File: src/rtl/cpu_pkg.sv
// Shared CPU constants and the fetch-state encoding, common to the fetch unit and the decoder.
package cpu_pkg;
  localparam int unsigned ADDR_W      = 8;
  localparam int unsigned INSTR_W     = 8;
  localparam logic [7:0]  HALT_OPCODE = 8'hFF;

  typedef enum logic [0:0] {
    FETCH_RUN  = 1'b0,
    FETCH_HALT = 1'b1
  } fetch_state_e;
endpackage

File: src/rtl/pc_reg.sv
// Program counter register: async reset to RESET_PC, then load > increment > hold.
module pc_reg #(
  parameter int unsigned ADDR_W   = 8,
  parameter logic [ADDR_W-1:0] RESET_PC = '0
) (
  input  logic              clk,
  input  logic              rst,
  input  logic              load,
  input  logic [ADDR_W-1:0] load_val,
  input  logic              inc,
  output logic [ADDR_W-1:0] pc
);
  logic [ADDR_W-1:0] pc_d;
  logic [ADDR_W-1:0] pc_q;

  always_comb begin
    pc_d = pc_q;
    if (load) begin
      pc_d = load_val;
    end else if (inc) begin
      // Natural ADDR_W-bit wrap; carry out is dropped.
      pc_d = pc_q + ADDR_W'(1);
    end
  end

  always_ff @(posedge clk or posedge rst) begin
    if (rst) begin
      pc_q <= RESET_PC;
    end else begin
      pc_q <= pc_d;
    end
  end

  assign pc = pc_q;
endmodule

File: src/rtl/fetch_unit.sv
// Instruction fetch stage: drives the PC into a combinational imem, captures the byte into the IR
// and hands it to the decoder with valid/ready; redirects flush the IR, HALT_OPCODE stops fetching.
module fetch_unit #(
  parameter int unsigned ADDR_W  = cpu_pkg::ADDR_W,
  parameter int unsigned INSTR_W = cpu_pkg::INSTR_W,
  parameter logic [ADDR_W-1:0]  RESET_PC    = '0,
  parameter logic [INSTR_W-1:0] HALT_OPCODE = INSTR_W'(cpu_pkg::HALT_OPCODE)
) (
  input  logic               clk,
  input  logic               rst,
  output logic [ADDR_W-1:0]  imem_addr,
  input  logic [INSTR_W-1:0] imem_instr,
  output logic [INSTR_W-1:0] ir_instr,
  output logic [ADDR_W-1:0]  ir_pc,
  output logic               ir_valid,
  input  logic               ir_ready,
  input  logic               redirect,
  input  logic [ADDR_W-1:0]  redirect_target,
  output logic               halted
);
  import cpu_pkg::*;

  fetch_state_e       state_d, state_q;
  logic [INSTR_W-1:0] ir_instr_d, ir_instr_q;
  logic [ADDR_W-1:0]  ir_pc_d, ir_pc_q;
  logic               ir_valid_d, ir_valid_q;
  logic [ADDR_W-1:0]  pc;
  logic               pc_load;
  logic               pc_inc;
  logic               slot_free;
  logic               accept;

  pc_reg #(
    .ADDR_W   (ADDR_W),
    .RESET_PC (RESET_PC)
  ) u_pc_reg (
    .clk      (clk),
    .rst      (rst),
    .load     (pc_load),
    .load_val (redirect_target),
    .inc      (pc_inc),
    .pc       (pc)
  );

  assign slot_free = !ir_valid_q || ir_ready;
  assign accept    = ir_valid_q && ir_ready;

  always_comb begin
    state_d    = state_q;
    ir_instr_d = ir_instr_q;
    ir_pc_d    = ir_pc_q;
    ir_valid_d = ir_valid_q;
    pc_load    = 1'b0;
    pc_inc     = 1'b0;
    case (state_q)
      FETCH_RUN: begin
        if (redirect) begin
          // Flush without fetching: the wrong-path slot becomes a single bubble.
          pc_load    = 1'b1;
          ir_valid_d = 1'b0;
        end else if (slot_free) begin
          ir_instr_d = imem_instr;
          ir_pc_d    = pc;
          ir_valid_d = 1'b1;
          if (imem_instr == HALT_OPCODE) begin
            state_d = FETCH_HALT;
          end else begin
            pc_inc = 1'b1;
          end
        end
      end
      FETCH_HALT: begin
        if (accept) begin
          ir_valid_d = 1'b0;
        end
      end
      default: state_d = FETCH_RUN;
    endcase
  end

  always_ff @(posedge clk or posedge rst) begin
    if (rst) begin
      state_q    <= FETCH_RUN;
      ir_instr_q <= '0;
      ir_pc_q    <= '0;
      ir_valid_q <= 1'b0;
    end else begin
      state_q    <= state_d;
      ir_instr_q <= ir_instr_d;
      ir_pc_q    <= ir_pc_d;
      ir_valid_q <= ir_valid_d;
    end
  end

  assign imem_addr = pc;
  assign ir_instr  = ir_instr_q;
  assign ir_pc     = ir_pc_q;
  assign ir_valid  = ir_valid_q;
  assign halted    = (state_q == FETCH_HALT);
endmodule

File: config.mk
export PLATFORM = ihp-sg13g2
export DESIGN_NAME = fetch_unit
export DESIGN_NICKNAME = d
export VERILOG_FILES = /design/src/rtl/cpu_pkg.sv /design/src/rtl/pc_reg.sv /design/src/rtl/fetch_unit.sv
export SDC_FILE = /design/constraint.sdc
export NUM_CORES = 1
export LEC_CHECK = 0
export BUFFER_PORTS_ARGS = -buffer_cell sg13g2_buf_2
export CORE_MARGIN = 22
export CORE_UTILIZATION = 44
export DETAILED_ROUTE_END_ITERATION = 6
export GPL_ROUTABILITY_DRIVEN = 0
export PLACE_DENSITY = 0.78
export SLEW_MARGIN = 20
export SYNTH_ARGS = -nofsm -noshare
export SYNTH_HDL_FRONTEND = slang
export SYNTH_SLANG_ARGS = --single-unit
File: constraint.sdc
create_clock -name clk -period 1.2 [get_ports clk]
set_clock_uncertainty 0.05 [all_clocks]
set_input_delay 0.18 -clock clk [delete_from_list [all_inputs] [get_ports clk]]
set_output_delay 0.18 -clock clk [all_outputs]
set_load 0.01 [all_outputs]
==> flow_metrics.tcl <==
set metrics [dict create \
    synthesis.area_sq_um 2263 \
    crit_path_start_kind "flop" \
    cts.hold.buffers_added 0 \
    remaining_drc_errors 0 \
    min-delay-start "redirect_target[0]" \
    initial_utilization_pct 46.50 \
    yosys-top-cells-area "dfrbpq_1 (56%), mux2_1 (13%), nand2_1 (5.1%)" \
    fin_cells 164 \
    worstPathRequired_ns 1.22 \
    ys_seq_elements 26 \
    drt.antenna.violating_nets 0 \
    nFillCells 269 \
    cts_tree "built" \
    leakagePower_uw 0.1491 \
    post_drt_wl_per_cell_um 27.09 \
    timing.final.hold_violations 0 \
    irDropWorstVdd_v 0.005768 \
    hpwl_um 3712 \
    crit_path_end_kind "flop" \
    crit_start "halted$_DFF_PP0_" \
    multiInputGateArea_sq_um 872.7 \
    regArea_sq_um 1274 \
    fp-row-count 18 \
    worstRegToRegCells 5 \
    syn_avg_cell_area_sq_um 20.95 \
    drtIter0Drc 48 \
    slew_headroom_pct 86.76 \
    core_sq_um 4866 \
    antenna_found_initial 0 \
    die_h_um 115.7 \
    drive_above_1_share_pct 33.54 \
    grt_pass1_vias 1053 \
    port_buffers 45 \
    synth_top_area_share_pct 56.30 \
    maxCapViolCount 0 \
    fanout_violations 0 \
    cts_buffers 5 \
    grt_max_degree 9 \
    ys_seq_area_share_pct 56.30 \
    layout_common_cells "buf_2 (46), dfrbpq_1 (26), nand2_1 (16), mux2_1 (16), nand3_1 (8)" \
    final_common_cell "buf_2" \
    cts_max_level 2 \
    hold_path_class "input pin to flop" \
    hold_depth 3 \
    routed_wl_um 4442 \
    yosys.area.top_type "dfrbpq_1" \
    r2r_start "halted$_DFF_PP0_" \
    tightest_slew_ns 0.3320 \
    nets 184 \
    die_w_um 115.7 \
    vias 957 \
    rrSetupSlack_ns 0.15 \
    ys_warn_count 1 \
    syn-num-nets 128 \
    cts_setup_buffers 0 \
    grt_usage_pct 4.636 \
    syn_to_final_growth_pct 20.69 \
    setup_violations 0 \
    path_max_fanout 8 \
    fmax_mhz 947.9 \
    hold-path-endpoint "u_pc_reg.pc[0]$_DFFE_PP0P_" \
    clk_pin_slew_worst_paths_ns 0.05 \
    clockRootBuffer "buf_4" \
    synth_cells 108 \
    power.density_nw_per_um2 743.5 \
    grt_pass1_wl_um 6840 \
    die_area_sq_um 13390 \
    viasPerCell 5.835 \
    finalCriticalPeriod_ns 1.055 \
    clock-sinks 26 \
    rsz0062_at_grt "false" \
    synth_cell_types 24 \
    post-route-period-util_pct 87.91 \
    slew_viol_final 0 \
    status "completed" \
    first_pass_iters 4 \
    finalSetupTns_ns 0 \
    timing.rr.end "u_pc_reg.pc[6]$_DFFE_PP0P_" \
    postLayoutCoreUtil_pct 56.11 \
    placed_cells 157 \
    cp.arrival_ns 1.07 \
    cts_buffer_depth 2 \
    clk_latency_ns 0.19 \
    cts_resized 0 \
    antenna_cells 0 \
    tap_cells 0 \
    io_pins 46 \
    worstSetupPathType "flop to flop" \
    overflow 0 \
]
-- critical path: stages, from the launching register on --
cell,delay (ns)
dfrbpq_1,0.22
or2_1,0.13
a221oi_1,0.12
buf_1,0.19
a21o_1,0.14
nand4_1,0.08
-- worst max path at each step --
stage                                 end  slack (ns)
3_3_place_gp   u_pc_reg.pc[6]$_DFFE_PP0P_         0.1
5_1_grt        u_pc_reg.pc[3]$_DFFE_PP0P_        0.05
3_5_place_dp   u_pc_reg.pc[6]$_DFFE_PP0P_        0.08
2_1_floorplan        ir_pc[0]$_DFFE_PP0P_        0.22
6_report       u_pc_reg.pc[6]$_DFFE_PP0P_        0.15
4_1_cts        u_pc_reg.pc[6]$_DFFE_PP0P_        0.14
-- synth_stat cells, drive strengths merged --
library cell / count
a21o: 7
or2: 1
a221oi: 1
nand2: 16
mux2: 16
nor2b: 2
dfrbpq: 26
nand3b: 5
inv: 3
a21oi: 1
buf: 5
nand2b: 3
and2: 3
nor2: 2
o21ai: 1
and4: 4
nand3: 8
nand4: 3
xnor2: 1
-- layer usage --
layer	GRT usage, %	up-vias	wire length [um]
Metal5	0	-	0
Metal4	0	0	58
Metal3	8.203	14	2190
Metal2	10.61	431	2193
Metal1	-	512	-
-- metrics by stage --
| step | hold slack [ns] | area, sq um | power (uW) | worst slack [ns] |
|---|---|---|---|---|
| after floorplan | 0.2256 | 2263 | 1554 | 0.2234 |
| after global placement | 0.2590 | 2647 | 1702 | 0.09841 |
| after CTS | 0.08981 | 2731 | 2048 | 0.1359 |
| after global routing | 0.1006 | 2731 | 2113 | 0.05468 |
| after detailed placement | 0.2587 | 2647 | 1714 | 0.07714 |
| final | 0.09361 | 2731 | 2030 | 0.1451 |
-- power breakdown --
group / internal [uW] / switching (uW)
registers: 1310 / 61.8
logic: 176 / 139
clock network: 159 / 180
-- kinds of logic (layout without fill, tap and decap cells) --
logic type	after synthesis	count (layout)	share of synthesized area, %
buffers and inverters	8	64	5.132
AO/OA/AOI/OAI	10	10	5.373
XOR/XNOR	1	1	0.6415
multiplexers	16	16	12.83
AND/OR/NAND/NOR	47	47	19.73
flip-flops	26	26	56.30
-- final cells by class --
cell class / instances / share of cell area, %
Sequential cell: 26 / 46.64
Multi-Input combinational cell: 74 / 31.96
Timing Repair Buffer: 54 / 17.67
Clock buffer: 5 / 2.658
Inverter: 3 / 0.6645
Clock inverter: 2 / 0.3987
No activity file was read; power rests on OpenSTA's default activity.
